--- src/rtl/transaction_commit_if.sv ---
// Handshake and write-back bundle between the transfer requester, the key
// verifier and the balance store for transaction_commit.
interface transaction_commit_if;
  logic       start;
  logic [2:0] sender_id;
  logic [2:0] receiver_id;
  logic [7:0] sender_balance;
  logic [7:0] receiver_balance;
  logic [7:0] amount;
  logic       key_valid;
  logic       key_correct;
  logic       busy;
  logic       write_en;
  logic [2:0] write_addr;
  logic [7:0] write_data;
  logic       done;
  logic [1:0] status;

  modport master (
    output start, sender_id, receiver_id, sender_balance, receiver_balance,
           amount, key_valid, key_correct,
    input  busy, write_en, write_addr, write_data, done, status
  );

  modport slave (
    input  start, sender_id, receiver_id, sender_balance, receiver_balance,
           amount, key_valid, key_correct,
    output busy, write_en, write_addr, write_data, done, status
  );
endinterface

--- src/rtl/transaction_commit.sv ---
// Wallet-to-wallet transfer sequencer: waits for key verification, validates
// the transfer, then writes the debited and credited balances back in order.
module transaction_commit #(
  parameter int unsigned TIMEOUT = 15
) (
  input logic                  clock,
  input logic                  reset,
  transaction_commit_if.slave  bus
);
  localparam int unsigned CW = $clog2(TIMEOUT + 1);

  typedef enum logic [2:0] {
    IDLE, WAIT_KEY, CHECK, DEBIT, CREDIT, DONE
  } state_e;

  state_e        state_q, state_d;
  logic [2:0]    sid_q, sid_d, rid_q, rid_d;
  logic [7:0]    sbal_q, sbal_d, rbal_q, rbal_d, amt_q, amt_d;
  logic          key_q, key_d;
  logic [CW-1:0] cnt_q, cnt_d;
  logic [1:0]    status_q, status_d;
  logic [8:0]    credit_sum;
  logic [CW-1:0] cnt_inc;

  assign credit_sum = {1'b0, rbal_q} + {1'b0, amt_q};
  assign cnt_inc    = cnt_q + CW'(1);

  always_ff @(posedge clock) begin
    if (reset) begin
      state_q  <= IDLE;
      sid_q    <= '0;
      rid_q    <= '0;
      sbal_q   <= '0;
      rbal_q   <= '0;
      amt_q    <= '0;
      key_q    <= 1'b0;
      cnt_q    <= '0;
      status_q <= 2'b00;
    end else begin
      state_q  <= state_d;
      sid_q    <= sid_d;
      rid_q    <= rid_d;
      sbal_q   <= sbal_d;
      rbal_q   <= rbal_d;
      amt_q    <= amt_d;
      key_q    <= key_d;
      cnt_q    <= cnt_d;
      status_q <= status_d;
    end
  end

  always_comb begin
    state_d  = state_q;
    sid_d    = sid_q;
    rid_d    = rid_q;
    sbal_d   = sbal_q;
    rbal_d   = rbal_q;
    amt_d    = amt_q;
    key_d    = key_q;
    cnt_d    = cnt_q;
    status_d = status_q;
    unique case (state_q)
      IDLE: begin
        if (bus.start) begin
          sid_d    = bus.sender_id;
          rid_d    = bus.receiver_id;
          sbal_d   = bus.sender_balance;
          rbal_d   = bus.receiver_balance;
          amt_d    = bus.amount;
          key_d    = 1'b0;
          cnt_d    = '0;
          status_d = 2'b00;
          state_d  = WAIT_KEY;
        end
      end
      WAIT_KEY: begin
        // A strobe on the final allowed cycle still wins over the timeout.
        if (bus.key_valid) begin
          key_d   = bus.key_correct;
          state_d = CHECK;
        end else begin
          cnt_d = cnt_inc;
          if (cnt_inc == CW'(TIMEOUT)) begin
            status_d = 2'b11;
            state_d  = DONE;
          end
        end
      end
      CHECK: begin
        if (!key_q) begin
          status_d = 2'b01;
          state_d  = DONE;
        end else if (amt_q > sbal_q) begin
          status_d = 2'b10;
          state_d  = DONE;
        end else if ((sid_q == rid_q) || (amt_q == '0) || credit_sum[8]) begin
          status_d = 2'b11;
          state_d  = DONE;
        end else begin
          status_d = 2'b00;
          state_d  = DEBIT;
        end
      end
      DEBIT:   state_d = CREDIT;
      CREDIT:  state_d = DONE;
      DONE:    state_d = IDLE;
      default: state_d = IDLE;
    endcase
  end

  always_comb begin
    bus.busy       = (state_q != IDLE);
    bus.done       = (state_q == DONE);
    bus.status     = status_q;
    bus.write_en   = 1'b0;
    bus.write_addr = '0;
    bus.write_data = '0;
    if (state_q == DEBIT) begin
      bus.write_en   = 1'b1;
      bus.write_addr = sid_q;
      bus.write_data = sbal_q - amt_q;
    end else if (state_q == CREDIT) begin
      bus.write_en   = 1'b1;
      bus.write_addr = rid_q;
      bus.write_data = credit_sum[7:0];
    end
  end
endmodule

--- src/flat_wrapper.sv ---
// flat-port wrapper written by rule: the top's interface ports become plain ports
module transaction_commit_flat 
#(
  parameter int unsigned TIMEOUT = 15
)
  (clock, reset, bus_start, bus_sender_id, bus_receiver_id, bus_sender_balance, bus_receiver_balance, bus_amount, bus_key_valid, bus_key_correct, bus_busy, bus_write_en, bus_write_addr, bus_write_data, bus_done, bus_status);
  transaction_commit_if bus_i ();
  input logic clock;
  input logic reset;
  input wire logic [$bits(bus_i.start)-1:0] bus_start;
  input wire logic [$bits(bus_i.sender_id)-1:0] bus_sender_id;
  input wire logic [$bits(bus_i.receiver_id)-1:0] bus_receiver_id;
  input wire logic [$bits(bus_i.sender_balance)-1:0] bus_sender_balance;
  input wire logic [$bits(bus_i.receiver_balance)-1:0] bus_receiver_balance;
  input wire logic [$bits(bus_i.amount)-1:0] bus_amount;
  input wire logic [$bits(bus_i.key_valid)-1:0] bus_key_valid;
  input wire logic [$bits(bus_i.key_correct)-1:0] bus_key_correct;
  output wire logic [$bits(bus_i.busy)-1:0] bus_busy;
  output wire logic [$bits(bus_i.write_en)-1:0] bus_write_en;
  output wire logic [$bits(bus_i.write_addr)-1:0] bus_write_addr;
  output wire logic [$bits(bus_i.write_data)-1:0] bus_write_data;
  output wire logic [$bits(bus_i.done)-1:0] bus_done;
  output wire logic [$bits(bus_i.status)-1:0] bus_status;
  assign bus_i.start = bus_start;
  assign bus_i.sender_id = bus_sender_id;
  assign bus_i.receiver_id = bus_receiver_id;
  assign bus_i.sender_balance = bus_sender_balance;
  assign bus_i.receiver_balance = bus_receiver_balance;
  assign bus_i.amount = bus_amount;
  assign bus_i.key_valid = bus_key_valid;
  assign bus_i.key_correct = bus_key_correct;
  assign bus_busy = bus_i.busy;
  assign bus_write_en = bus_i.write_en;
  assign bus_write_addr = bus_i.write_addr;
  assign bus_write_data = bus_i.write_data;
  assign bus_done = bus_i.done;
  assign bus_status = bus_i.status;
  transaction_commit #(.TIMEOUT(TIMEOUT)) u_core (.clock(clock), .reset(reset), .bus(bus_i));
endmodule
--- config.mk ---
export PLATFORM = ihp-sg13g2
export DESIGN_NAME = transaction_commit_flat
export DESIGN_NICKNAME = d
export VERILOG_FILES = /design/src/rtl/transaction_commit_if.sv /design/src/rtl/transaction_commit.sv /design/src/flat_wrapper.sv
export SDC_FILE = /design/constraint.sdc
export NUM_CORES = 1
export LEC_CHECK = 0
export ABC_AREA = 1
export BUFFER_PORTS_ARGS = -buffer_cell sg13g2_buf_2
export CORE_UTILIZATION = 30
export CTS_CLUSTER_DIAMETER = 120
export DETAILED_ROUTE_END_ITERATION = 16
export PLACE_DENSITY_LB_ADDON = 0.12
export SETUP_SLACK_MARGIN = 0.1
export SYNTH_ARGS = -nofsm -noshare
export SYNTH_HDL_FRONTEND = slang
export SYNTH_SLANG_ARGS = --single-unit
--- constraint.sdc ---
create_clock -name clock -period 1.5 [get_ports clock]
set_input_delay 0 -clock clock [delete_from_list [all_inputs] [get_ports clock]]
set_output_delay 0 -clock clock [all_outputs]
set_load 0.03 [all_outputs]
--- ihp-sg13g2_excerpts/config.mk ---
# From ihp-sg13g2/config.mk (excerpt)
# A value set with ?= is a default, which the design's own settings replace.
export DONT_USE_CELLS += \
sg13g2_lgcp_1 \
sg13g2_sighold \
sg13g2_slgcp_1 \
sg13g2_dfrbp_2
export MIN_ROUTING_LAYER    ?= Metal2
export MAX_ROUTING_LAYER    ?= Metal5
--- ihp-sg13g2_excerpts/tech.lef ---
# From ihp-sg13g2/lef/sg13g2_tech.lef (excerpt)
LAYER Metal1
  TYPE ROUTING ;
  DIRECTION HORIZONTAL ;
  PITCH 0.42 ;
  WIDTH 0.16 ;
END Metal1
LAYER Metal2
  TYPE ROUTING ;
  DIRECTION VERTICAL ;
  PITCH 0.48 ;
  WIDTH 0.20 ;
END Metal2
LAYER Metal3
  TYPE ROUTING ;
  DIRECTION HORIZONTAL ;
  PITCH 0.42 ;
  WIDTH 0.20 ;
END Metal3
LAYER Metal4
  TYPE ROUTING ;
  DIRECTION VERTICAL ;
  PITCH 0.48 ;
  WIDTH 0.20 ;
END Metal4
LAYER Metal5
  TYPE ROUTING ;
  DIRECTION HORIZONTAL ;
  PITCH 0.42 ;
  WIDTH 0.20 ;
END Metal5
# From ihp-sg13g2/lef/sg13g2_stdcell.lef (excerpt)
SITE CoreSite
  CLASS CORE ;
  SIZE 0.48 BY 3.78 ;
END CoreSite
--- ihp-sg13g2_excerpts/setRC.tcl ---
# From ihp-sg13g2/setRC.tcl (excerpt)
# kohm/um and pF/um, for estimates until the routed wires are extracted.
set_layer_rc -layer Metal2 -resistance 2.53519E-03 -capacitance 1.69121E-04
set_layer_rc -layer Metal3 -resistance 1.54329E-03 -capacitance 1.82832E-04
set_layer_rc -layer Metal4 -resistance 6.31424E-04 -capacitance 1.66454E-04
set_layer_rc -layer Metal5 -resistance 6.84051E-04 -capacitance 8.57431E-05
set_wire_rc -signal -resistance 2.07259E-03 -capacitance 1.73072E-04
set_wire_rc -clock -resistance 2.48603E-03 -capacitance 1.44812E-04
--- ihp-sg13g2_excerpts/cells.lib ---
/* Excerpt of the cell library that the flow read, with its values unchanged. It holds, for a
   selection of cell families, the type with the most total area after synthesis of run 1. Some
   cells of the worst setup path after layout of run 1 are included. Delay tables are given for some
   arcs of that path, cut to the rows and columns near its slews and loads. The other tables are
   samples, cut to their first index points. Other cells, attributes and tables are omitted. */
/* ihp-sg13g2/lib/sg13g2_stdcell_typ_1p20V_25C.lib */
library (sg13g2_stdcell_typ_1p20V_25C) {
  delay_model : table_lookup;
  capacitive_load_unit (1,pf);
  leakage_power_unit : "1pW";
  time_unit : "1ns";
  voltage_unit : "1V";
  input_threshold_pct_fall : 50;
  input_threshold_pct_rise : 50;
  nom_temperature : 25;
  nom_voltage : 1.2;
  output_threshold_pct_fall : 50;
  output_threshold_pct_rise : 50;
  slew_lower_threshold_pct_fall : 20;
  slew_lower_threshold_pct_rise : 20;
  slew_upper_threshold_pct_fall : 80;
  slew_upper_threshold_pct_rise : 80;
  operating_conditions (sg13g2_stdcell_typ_1p20V_25C) {
    process : 1;
    temperature : 25;
    voltage : 1.2;
  }
  power_lut_template (POWER_7x7ds1) {
    variable_1 : input_transition_time;
    variable_2 : total_output_net_capacitance;
  }
  lu_table_template (TIMING_DELAY_7x7ds1) {
    variable_1 : input_net_transition;
    variable_2 : total_output_net_capacitance;
  }
  power_lut_template (passive_POWER_7x1ds1) {
    variable_1 : input_transition_time;
  }
  cell (sg13g2_a21oi_1) {
    area : 9.072;
    cell_leakage_power : 114.477;
    pin (Y) {
      direction : "output";
      function : "!((A1*A2)+B1)";
    }
    pin (A1) {
      direction : "input";
      capacitance : 0.00301392;
    }
    pin (A2) {
      direction : "input";
      capacitance : 0.00304949;
    }
    pin (B1) {
      direction : "input";
      capacitance : 0.00287829;
    }
  }
  cell (sg13g2_and2_1) {
    area : 9.072;
    pin (X) {
      direction : "output";
      function : "(A*B)";
      timing () {
        related_pin : "A";
        timing_sense : positive_unate;
        timing_type : combinational;
        cell_fall (TIMING_DELAY_7x7ds1) {
          index_1 ("0.0186, 0.0966");
          index_2 ("0.001, 0.0234");
          values ( \
            "0.0563805, 0.112298", \
            "0.0899375, 0.147249" \
          );
        }
      }
    }
    pin (A) {
      direction : "input";
      capacitance : 0.00254256;
    }
    pin (B) {
      direction : "input";
      capacitance : 0.00253612;
    }
  }
  cell (sg13g2_buf_1) {
    area : 7.2576;
    pin (X) {
      direction : "output";
      function : "A";
      timing () {
        related_pin : "A";
        timing_sense : positive_unate;
        timing_type : combinational;
        cell_fall (TIMING_DELAY_7x7ds1) {
          index_1 ("0.0186, 0.0966, 0.174");
          index_2 ("0.001, 0.0234, 0.039");
          values ( \
            "0.0526983, 0.107891, 0.142774", \
            "0.0854813, 0.142136, 0.177085", \
            "0.105421, 0.163464, 0.198522" \
          );
        }
      }
    }
    pin (A) {
      direction : "input";
      capacitance : 0.00226339;
    }
  }
  cell (sg13g2_buf_2) {
    area : 9.072;
    pin (X) {
      direction : "output";
      function : "A";
      timing () {
        related_pin : "A";
        timing_sense : positive_unate;
        timing_type : combinational;
        cell_rise (TIMING_DELAY_7x7ds1) {
          index_1 ("0.0966, 0.174, 0.3294");
          index_2 ("0.001, 0.0468");
          values ( \
            "0.0935084, 0.164723", \
            "0.117733, 0.190429", \
            "0.152792, 0.229717" \
          );
        }
      }
    }
    pin (A) {
      direction : "input";
      capacitance : 0.00261926;
    }
  }
  cell (sg13g2_dfrbpq_1) {
    area : 48.9888;
    cell_leakage_power : 510.516;
    pin (Q) {
      direction : "output";
      function : "IQ";
    }
    pin (CLK) {
      direction : "input";
      capacitance : 0.00276968;
      internal_power () {
        rise_power (passive_POWER_7x1ds1) {
          index_1 ("0.0186, 0.0966, 0.174");
          values ( \
            "0.0110468, 0.0106605, 0.0106869" \
          );
        }
      }
    }
    pin (D) {
      direction : "input";
      capacitance : 0.00141962;
    }
    pin (RESET_B) {
      direction : "input";
      capacitance : 0.00508666;
    }
    ff (IQ,IQN) {
      clear : "RESET_B'";
      clocked_on : "CLK";
      next_state : "D";
    }
  }
  cell (sg13g2_dfrbpq_2) {
    area : 50.8032;
    pin (Q) {
      direction : "output";
      function : "IQ";
      timing () {
        related_pin : "CLK";
        timing_sense : non_unate;
        timing_type : rising_edge;
        cell_fall (TIMING_DELAY_7x7ds1) {
          index_1 ("0.0186, 0.0966");
          index_2 ("0.001, 0.0468");
          values ( \
            "0.166796, 0.229169", \
            "0.204373, 0.266674" \
          );
        }
      }
    }
    pin (CLK) {
      direction : "input";
      capacitance : 0.00277906;
    }
    pin (D) {
      direction : "input";
      capacitance : 0.00142328;
    }
    pin (RESET_B) {
      direction : "input";
      capacitance : 0.00513072;
    }
    ff (IQ,IQN) {
      clear : "RESET_B'";
      clocked_on : "CLK";
      next_state : "D";
    }
  }
  cell (sg13g2_inv_2) {
    area : 7.2576;
    pin (Y) {
      direction : "output";
      function : "!(A)";
      timing () {
        related_pin : "A";
        timing_sense : negative_unate;
        timing_type : combinational;
        cell_rise (TIMING_DELAY_7x7ds1) {
          index_1 ("0.0186, 0.0966");
          index_2 ("0.001, 0.0468");
          values ( \
            "0.0178818, 0.0843021", \
            "0.0336635, 0.126716" \
          );
        }
      }
    }
    pin (A) {
      direction : "input";
      capacitance : 0.00567488;
    }
  }
  cell (sg13g2_nand2_1) {
    area : 7.2576;
    cell_leakage_power : 81.2456;
    pin (Y) {
      direction : "output";
      function : "!(A*B)";
    }
    pin (A) {
      direction : "input";
      capacitance : 0.00288593;
    }
    pin (B) {
      direction : "input";
      capacitance : 0.00297812;
    }
  }
  cell (sg13g2_nand2_2) {
    area : 10.8864;
    pin (Y) {
      direction : "output";
      function : "!(A*B)";
      timing () {
        related_pin : "A";
        timing_sense : negative_unate;
        timing_type : combinational;
        cell_fall (TIMING_DELAY_7x7ds1) {
          index_1 ("0.0186, 0.0966");
          index_2 ("0.001, 0.0468");
          values ( \
            "0.027759, 0.128487", \
            "0.0486642, 0.169885" \
          );
        }
      }
    }
    pin (A) {
      direction : "input";
      capacitance : 0.00559162;
    }
    pin (B) {
      direction : "input";
      capacitance : 0.00571313;
    }
  }
  cell (sg13g2_o21ai_1) {
    area : 9.072;
    cell_leakage_power : 126.64;
    pin (Y) {
      direction : "output";
      function : "!((A1+A2)*B1)";
      timing () {
        related_pin : "A2";
        timing_sense : negative_unate;
        timing_type : combinational;
        cell_rise (TIMING_DELAY_7x7ds1) {
          index_1 ("0.0186, 0.0966, 0.174");
          index_2 ("0.001, 0.0234");
          values ( \
            "0.0584838, 0.216364", \
            "0.0878974, 0.251992", \
            "0.108542, 0.286795" \
          );
        }
      }
      internal_power () {
        related_pin : "B1";
        rise_power (POWER_7x7ds1) {
          index_1 ("0.0186, 0.0966");
          index_2 ("0.001, 0.0234");
          values ( \
            "0.00172614, 0.00224959", \
            "0.00156982, 0.00200902" \
          );
        }
      }
    }
    pin (A1) {
      direction : "input";
      capacitance : 0.00337155;
    }
    pin (A2) {
      direction : "input";
      capacitance : 0.0033406;
    }
    pin (B1) {
      direction : "input";
      capacitance : 0.00320963;
    }
  }
}
== Yosys cells after proc, flatten, opt, wreduce, memory -nomap -nowiden ==
Index checks and enable logic that the tools add are counted.

* Add/sub/neg operators: 3
* Multipliers: 0
* Div/mod/pow operators: 0
* Magnitude comparators: 1
* Equal/unequal tests: 12
* Shift operators: 0
* Multiplexer cells: 26
* Bitwise logic cells: 0
* Reductions and logical operators: 12

{| class="wikitable"
|+ Operators by type and width
! cell !! number
|-
| $mux 3 || 8
|-
| $mux 8 || 2
|-
| $pmux 3 s5 || 1
|-
| $mux 2 || 6
|-
| $add 8x8->9 || 1
|-
| $gt 8x8->1 || 1
|-
| $logic_not 8->1 || 1
|-
| $mux 4 || 2
|-
| $pmux 4 s2 || 1
|-
| $sub 8x8->8 || 1
|-
| $eq 3x2->1 const B || 2
|-
| $eq 3x3->1 const B || 2
|-
| $ne 2x2->1 const B || 3
|-
| $pmux 2 s3 || 1
|-
| $reduce_and 3->1 || 2
|-
| $reduce_bool 3->1 || 2
|-
| $add 4x1->4 const B || 1
|-
| $eq 4x4->1 const B || 1
|-
| $mux 1 || 4
|-
| $reduce_and 2->1 || 2
|-
| $reduce_and 4->1 || 1
|-
| $eq 3x1->1 const B || 1
|-
| $eq 3x3->1 || 1
|-
| $logic_not 3->1 || 1
|-
| 5 further kinds || 6
|}

* Flip-flop bits (word level): 40
* Bits in latches: 0
* Bits in writable memories: 0
* ROM bits: 0
* Input bits: 35
* Output and inout bits: 16
* Logic and storage cells: 63
* Memories: 0

== Logic depth before layout (Yosys ltp) ==
Gate-level depths: netlist of run 1.

* Depth after elaboration: 7
* Gate-level depth with buffers: 18
* Depth with buffers taken out: 18

== Worst setup path before layout of run 1 ==
No wires, ideal clock.

* Kind: reg-to-reg
* Start point: reg u_core.state_q[2]
* End point: reg u_core.sbal_q[0]
* Library setup time: 0.126 ns
* Arrival: 1.126 ns
* Path slack: 0.248 ns
* Stages on the path, launching flop included: 9
* Path buffers: 2
* Clock period less this slack: 1.252 ns
* Path through: dfrbpq_1 nor2_1 nand2_1 nor2_2 inv_1 buf_1 buf_2 o21ai_1 a21oi_1

* Longest elaborated chain between the ends: 2

{| class="wikitable"
|+ Ends and longest elaborated chain
! what !! line !! RTL
|-
| start: declaration || transaction_commit.sv:16 || <nowiki>state_e state_q, state_d;</nowiki>
|-
| start signal: assignment || transaction_commit.sv:40 || <nowiki>state_q <= state_d;</nowiki>
|-
| $logic_not 3->1 || transaction_commit.sv:62 || <nowiki>unique case (state_q)</nowiki>
|-
| $reduce_and 2->1 (no source line) || - ||
|-
| end signal: assignment || transaction_commit.sv:43 || <nowiki>sbal_q <= sbal_d;</nowiki>
|-
| end: declaration || transaction_commit.sv:18 || <nowiki>logic [7:0] sbal_q, sbal_d, rbal_q, rbal_d, amt_q, amt_d;</nowiki>
|}

No other way between the ends.
A chain may end at the register's enable or synchronous reset.

== Worst setup path in the final report of run 1 ==
* Start point: reg u_core.sbal_q[0]
* End point: out bus_write_data[0]

* Longest elaborated chain between the ends: 2

{| class="wikitable"
|+ Ends and longest elaborated chain
! what !! line !! RTL
|-
| $sub 8x8->8 || transaction_commit.sv:121 || <nowiki>bus.write_data = sbal_q - amt_q;</nowiki>
|-
| $mux 8 || transaction_commit.sv:118 || <nowiki>if (state_q == DEBIT) begin</nowiki>
|-
| end: declaration || flat_wrapper.sv:21 || <nowiki>output wire logic [$bits(bus_i.write_data)-1:0] bus_write_data;</nowiki>
|}

No other way between the ends.

== Cells and area after synthesis of run 1, for the excerpt's cell types ==
{| class="wikitable"
|+ Cells by type
! cell !! number !! area (µm²)
|-
| dfrbpq_1 || 40 || 1959.6
|-
| o21ai_1 || 54 || 489.9
|-
| a21oi_1 || 49 || 444.5
|-
| nand2_1 || 43 || 312.1
|-
| nand2_2 || 18 || 196.0
|-
| buf_1 || 8 || 58.1
|-
| and2_1 || 2 || 18.1
|-
| inv_2 || 2 || 14.5
|-
| buf_2 || 1 || 9.1
|-
| other types (15) || 112 || 921.7
|-
| total || 329 || 4423.5
|}

== Cell delays on the worst setup path of the routed design of run 1 ==
Loads are pin plus wire capacitance. Wire resistance can move a delay away from a plain table lookup.

* Kind: reg-to-output
* Launch clock arrival: 0.2267 ns

{| class="wikitable"
|+ Arcs
! cell !! pins !! edges !! wire delay to the input (ns) !! slew at the input (ns) !! fanout !! load (pF) !! cell delay (ns)
|-
| dfrbpq_2 || CLK->Q || rise->fall || 0.0000 || 0.0417 || 2 || 0.0122 || 0.1932
|-
| inv_2 || A->Y || fall->rise || 0.0002 || 0.0321 || 2 || 0.0099 || 0.0344
|-
| nand2_2 || A->Y || rise->fall || 0.0001 || 0.0289 || 2 || 0.0143 || 0.0604
|-
| buf_1 || A->X || fall->fall || 0.0000 || 0.0552 || 1 || 0.0052 || 0.0785
|-
| buf_1 || A->X || fall->fall || 0.0001 || 0.0266 || 1 || 0.0065 || 0.0697
|-
| buf_1 || A->X || fall->fall || 0.0001 || 0.0296 || 1 || 0.0046 || 0.0662
|-
| buf_1 || A->X || fall->fall || 0.0000 || 0.0242 || 1 || 0.0036 || 0.0616
|-
| buf_2 || A->X || fall->fall || 0.0000 || 0.0216 || 1 || 0.0088 || 0.0728
|-
| buf_2 || A->X || fall->fall || 0.0002 || 0.0263 || 1 || 0.0066 || 0.0721
|-
| buf_1 || A->X || fall->fall || 0.0001 || 0.0235 || 1 || 0.0058 || 0.0665
|-
| buf_1 || A->X || fall->fall || 0.0001 || 0.0274 || 1 || 0.0059 || 0.0685
|-
| buf_1 || A->X || fall->fall || 0.0001 || 0.0278 || 1 || 0.0062 || 0.0693
|-
| buf_2 || A->X || fall->fall || 0.0001 || 0.0286 || 3 || 0.0197 || 0.0907
|-
| and2_1 || A->X || fall->fall || 0.0001 || 0.0421 || 1 || 0.0054 || 0.0774
|-
| o21ai_1 || A2->Y || fall->rise || 0.0000 || 0.0278 || 1 || 0.0065 || 0.1008
|-
| buf_2 || A->X || rise->rise || 0.0001 || 0.1027 || 1 || 0.0332 || 0.1452
|}

* Arrival: 1.5558 ns
* Required time: 1.5000 ns
* Path slack: -0.0558 ns

==> impl_metrics.toml, run 1 <==
[run_status]
outcome = "complete, but fails checks"
failed_checks = "setup timing"

[placed_design]
gp_congestion = 0.4878
post-place-ws_ns = 0.1006
hpwl_um = 7436
numPortBuffers = 50
placed_cell_area_um2 = 5242

[sta]
fanout_violations = 0
drv_slew = 0
final.period_utilization = 1.037
tightest_slew_ns = 0.2160
finClkSkew_ns = 0.006284
rsz0062_at_grt = "yes"
holdWs_ns = 0.03920
max_freq_mhz = 642.7
finalSetupViolations = 5
relSlewSlack = 0.9139
layout_setup_ws_ns = -0.05582
period_needed_ns = 1.556
final_hold_viol_count = 0
setup_tns_ns = -0.1342

[logic_synthesis]
syn_area_um2 = 4424
synth_area_leaders = "dfrbpq_1 44%, o21ai_1 11%, a21oi_1 10%, nand2_1 7.1%, inv_1 5.7%"
ys_seq_area_frac = 0.4430
synth_compound_area_frac = 0.2244
synth.most_common_cell = "o21ai_1"
synth_top_area_frac = 0.4430
yosysTopAreaCell = "dfrbpq_1"
ys_ff_latch = 40
synth_xor_area_frac = 0.03610
synth_ff_type = "dfrbpq_1"
synth_commonest_cells = "54 x o21ai_1, 49 x a21oi_1, 46 x inv_1"
synth_comb_area_leader = "compound AO/OA/AOI/OAI gates"
synth_mux_area_frac = 0
synth_area_per_cell_um2 = 13.45
yosys_warnings = 1
yosysUniqueCellTypes = 24
yosys.area_share.simple = 0.2149
synthCells = 329

[power_and_ir_drop]
p_comb_frac = 0.301
share_seq_of_total_power = 0.548
powerDensity_nw_per_um2 = 482.3
p_leak_uw = 0.5097
p_switching_uw = 860.4
peakVddDrop_v = 0.005825
clkPwrFrac = 0.151
p_int_uw = 2260
swShare = 0.2757

[critical_path]
path_class = "reg2out"
crit_slowest_cell = "dfrbpq_2"
endpoint = "bus_write_data[0]"
crit_required_ns = 1.50
crit_path_end_kind = "primary output"
startpoint = "u_core.sbal_q[0]"
cp-start-kind = "flop"
cp_max_fo = 3
r2r-start = "u_core.amt_q[1]"
reg2reg_depth = 17
r2r-end = "u_core.bus.status[1]"
rrSetupSlack_ns = -0.01
cp_data_arrival_time_ns = 1.56
crit_top_cell = "buf_1"
path_cells = "inv_2 -> nand2_2 -> buf_1 -> buf_1 -> buf_1 -> buf_1 -> buf_2 -> buf_2 -> buf_1 -> buf_1 -> buf_1 -> buf_2 -> and2_1 -> o21ai_1 -> buf_2"
cpPeakStageDelay_ns = 0.19

[clock_tree]
cts_tree = "built"
cts.sinks = 40
cts_root_buffer = "buf_4"
clock_path_buffers = 2
clk_latency_ns = 0.23
cts_made_buffers = 9
htree_num_levels = 3
cts.clk_slew.worst_paths_ns = 0.05

[detailed_routing]
first_pass_iters = 4
via_count = 2728
drt-total-wl_um = 10600
ant_nets = 0
viasPerCell = 5.109
drt-initial-drc-count = 140
drcViolationCount = 0
wl_per_cell_um = 19.85

[worst_hold_path]
hold_path_class = "in2reg"

[global_route]
grt_overflow = 0
grt_pass1_wl_um = 16560
grt_pass1_vias = 2772
grt_max_degree = 9
track_usage = 0.06028
antenna_found_initial = 0

[die]
coreArea_um2 = 14170
taps = 0
dieArea_um2 = 24470
die_h_um = 156.4
num_io_pins = 51
std_cell_rows = 31
die_width_um = 156.4
start_util = 0.3121

[layout]
final_nets = 571
fillCellCount = 906
diodes = 0
finish.instance_area_um2 = 6472
drive_gt1_frac = 0.2322
syn2layout_area_growth_pct = 46.31

[flow_run]
maxCapViolCount = 0
-- metal layers --
metal	routed length (µm)	global-route usage	up-vias
Metal3	4440	0.09357	56
Metal5	27	0	-
Metal1	-	-	1490
Metal4	283	0	2
Metal2	5849	0.1542	1180
-- worst max-delay path, delay by kind of cell, from the launching register on --
family                 cells  cell delay [ns]
buffers and inverters     12             0.90
DFF                        1             0.19
and+or+nand+nor            2             0.14
AOI/OAI and AO/OA          1             0.10
-- worst min-delay path by stage --
| stage | start | endpoint | slack [ns] | cells after the start |
|---|---|---|---|---|
| floorplan | reset | u_core.key_q | 0.05 | 1 |
| global placement | bus_receiver_balance[4] | u_core.rbal_q[4] | 0.16 | 3 |
| detailed placement | bus_receiver_balance[3] | u_core.rbal_q[3] | 0.17 | 3 |
| CTS | bus_sender_balance[7] | u_core.sbal_q[7] | 0.007 | 3 |
| global route | bus_start | u_core.state_q[0] | 0.02 | 3 |
| finish | bus_start | u_core.state_q[0] | 0.04 | 3 |
-- cells by family (layout without fill, tap and decap cells) --
logic type,after synthesis,count (layout)
xor gates and xnor gates,11,11
buffers and inverters,59,225
AOI/OAI and AO/OA,107,107
and+or+nand+nor,111,111
DFF,40,40
other,1,40
-- layout make-up --
type                            instances  area [µm²]  area share
Timing Repair Buffer                  166        1618      0.2501
Sequential cell                        40        1976      0.3053
Tie cell                               40       290.3     0.04486
Inverter                               50       299.4     0.04626
Clock buffer                            9       130.6     0.02019
Multi-Input combinational cell        229        2157      0.3333
-- through the flow --
stage	cells	util	total power, µW
after floorplan	368	-	2183
after global placement	428	0.3698	2395
after detailed placement	428	0.3698	2400
after CTS	525	0.4475	3074
after global routing	534	0.4566	3306
final	534	0.4566	3121
-- timing repair --
| action | CTS | global route |
|---|---|---|
| pin swaps | 16 | 12 |
| gates cloned | 0 | 0 |
| setup endpoints to repair | 5 | 17 |
| resized for setup | 15 | 21 |
| setup buffers | 56 | 8 |
| endpoints found under the hold margin | 34 | 1 |
| hold buffers | 32 | 1 |
-- flip-flops by register name, summed over array words and instances (netlist names) --
register and count:
u_core.bus.status 2, u_core.state_q 3, u_core.cnt_q 4, u_core.rbal_q 8
u_core.sid_q 3, u_core.sbal_q 8, u_core.key_q 1, u_core.amt_q 8
u_core.rid_q 3
-- layout by cell type, fill, tap and decap left out, types with 4 or more instances in the layout --
master / synthesis / routed
a21oi_1: 49 / 47
a21oi_2: 4 / 6
buf_1: 8 / 73
buf_2: 1 / 59
buf_4: 0 / 10
dfrbpq_1: 40 / 31
dfrbpq_2: 0 / 9
dlygate4sd3_1: 0 / 33
inv_1: 46 / 41
inv_2: 2 / 6
nand2_1: 43 / 34
nand2_2: 18 / 27
nand3_1: 12 / 12
nor2_1: 19 / 16
nor2_2: 1 / 4
nor3_1: 5 / 5
o21ai_1: 54 / 54
tiehi: 1 / 40
xnor2_1: 6 / 6
xor2_1: 5 / 5
-- power groups by stage --
stage	Combinational, µW	Sequential [µW]	Clock, µW
finish	939	1710	471
global route	1040	1720	541
CTS	872	1710	494
detailed placement	680	1720	0
global placement	676	1720	0
floorplan	476	1710	0
No activity file was read; power rests on OpenSTA's default activity.
==> run 2: changes to the inputs <==
clock period = 2.02 ns   (was 1.5 ns; I/O delays follow)
==> run 2 against run 1 <==
Compared with the run above:
- combinational power fell by 44%
- worst hold slack improved by 0.0046 ns
- worst setup slack better by 0.49 ns
- critical endpoint is now bus_write_data[7]
- largest cell class unchanged
- first-iteration DRC count decreased by 44%
- the run now ends clean
==> impl_metrics.toml, run 2 (same netlist as run 1, synthesis figures left out) <==
[critical_path]
cp_data_arrival_time_ns = 1.59
r2r-start = "u_core.state_q[2]"
crit_slowest_cell = "dfrbpq_1"
startpoint = "u_core.amt_q[1]"
rrSetupSlack_ns = 0.58
cp_max_fo = 5
reg2reg_depth = 8
path_class = "reg2out"
path_cells = "nand2_1 -> a21oi_2 -> a21oi_2 -> nand2_1 -> nand2_2 -> nand2_2 -> nand2_2 -> nand2_2 -> nand3_1 -> nand2_1 -> a21oi_1 -> o21ai_1 -> o21ai_1 -> buf_2"
r2r-end = "u_core.key_q"
cp-start-kind = "flop"
cpPeakStageDelay_ns = 0.26
crit_path_end_kind = "primary output"
path_delay_family = "simple AND/OR/NAND/NOR gates"
path_buf_inv = 1
crit_required_ns = 2.02
crit_top_cell = "nand2_2"

[worst_hold_path]
min_path_cells = 3
hp-start = "bus_start"
hold_path_class = "in2reg"
hold_end = "u_core.state_q[0]"

[global_route]
track_usage = 0.05364
metal3_usage = 0.09241
grt_pass1_vias = 2508
grt_max_degree = 9
grt_pass1_wl_um = 14820
antenna_found_initial = 0
metal4_usage = 0
busiest_layer = "Metal2"
grt_overflow = 0
use_metal2 = 0.1255

[detailed_routing]
ant_nets = 0
first_pass_iters = 4
viasPerCell = 5.094
via_count = 2374
drcViolationCount = 0
drt-total-wl_um = 9164
wl_per_cell_um = 19.67
drt-initial-drc-count = 78

[sta]
finClkSkew_ns = 0.006745
holdWs_ns = 0.04383
setup_tns_ns = 0
fanout_violations = 0
relSlewSlack = 0.9030
final_hold_viol_count = 0
drv_slew = 0
tightest_slew_ns = 0.2433
max_freq_mhz = 629.3
rsz0062_at_grt = "no"
final.period_utilization = 0.7867
finalSetupViolations = 0
period_needed_ns = 1.589

[die]
die_h_um = 156.4
taps = 0
num_io_pins = 51
start_util = 0.3121
die_width_um = 156.4
std_cell_rows = 31
coreArea_um2 = 14170
dieArea_um2 = 24470

[power_and_ir_drop]
swShare = 0.2640
p_switching_uw = 564.4
p_comb_frac = 0.248
finalPower_uw = 2138
share_seq_of_total_power = 0.591
peakVddDrop_v = 0.004517
clkPwrFrac = 0.161
powerDensity_nw_per_um2 = 364.1
p_int_uw = 1573
p_leak_uw = 0.5423

[clock_tree]
cts_made_buffers = 9
postCtsSetupBuffers = 0
postCtsHoldBufs = 33
ctsResizeCount = 0
clock_path_buffers = 2
cts.sinks = 40
cts_tree = "built"
clk_latency_ns = 0.23
cts.clk_slew.worst_paths_ns = 0.04
cts_root_buffer = "buf_4"
htree_num_levels = 3

[placed_design]
hpwl_um = 7281
gp_congestion = 0.4833
numPortBuffers = 50

[layout]
multi_input_area_um2 = 2103
final_nets = 503
drive_gt1_frac = 0.1845
final_common_cell = "o21ai_1"
fin_util = 0.4142
syn2layout_area_growth_pct = 32.73
fillCellCount = 930
reg.largest.list = "u_core.amt_q (8), u_core.rbal_q (8), u_core.sbal_q (8)"
seq_area_um2 = 1960
layout_common_cells = "54 x o21ai_1, 50 x buf_2, 49 x a21oi_1, 46 x inv_1, 43 x nand2_1"
diodes = 0

[flow_run]
maxCapViolCount = 0

[run_status]
outcome = "completed"
run 2: area by class of cell:
| cell class | instances | area share |
|---|---|---|
| clock buffer | 9 | 0.02225 |
| inverter | 50 | 0.04883 |
| multi-input combinational | 229 | 0.3582 |
| sequential | 40 | 0.3337 |
| tie | 40 | 0.04944 |
| timing repair buffer | 98 | 0.1876 |
run 2: how the worst max path moves through the flow:
stage | slack (ns) | end | depth (start not counted)
2_1_floorplan | 0.77 | u_core.sbal_q[0] | 8
3_3_place_gp | 0.58 | u_core.state_q[2] | 14
3_5_place_dp | 0.59 | u_core.state_q[2] | 14
4_1_cts | 0.38 | bus_write_data[7] | 14
5_1_grt | 0.24 | bus_write_data[7] | 14
6_report | 0.43 | bus_write_data[7] | 14
run 2: metrics by stage:
| stage | std cells | instance area [µm²] | setup WS, ns |
|---|---|---|---|
| floorplan | 368 | 4707 | 0.7678 |
| global placement | 424 | 5202 | 0.5761 |
| detailed placement | 424 | 5202 | 0.5887 |
| CTS | 466 | 5871 | 0.3813 |
| global route | 466 | 5871 | 0.2400 |
| finish | 466 | 5871 | 0.4309 |
run 2: power groups by stage:
stage | clock (µW) | sequential (µW) | combinational (µW)
global route | 392 | 1270 | 606
floorplan | 0 | 1270 | 354
CTS | 362 | 1260 | 536
finish | 345 | 1260 | 530
detailed placement | 0 | 1280 | 495
global placement | 0 | 1280 | 492
run 2: routing by layer:
metal   wire length, µm  part of all wire  vias up
Metal4               15            0.0016        0
Metal2             4895              0.53     1022
Metal1                -                 -     1348
Metal5                0                 0        -
Metal3             4254              0.46        4
run 2: tightest hold or removal path, cell delays in order:
cell and delay (ns):
buf_2 0.06, nor2_1 0.11, nor3_1 0.07
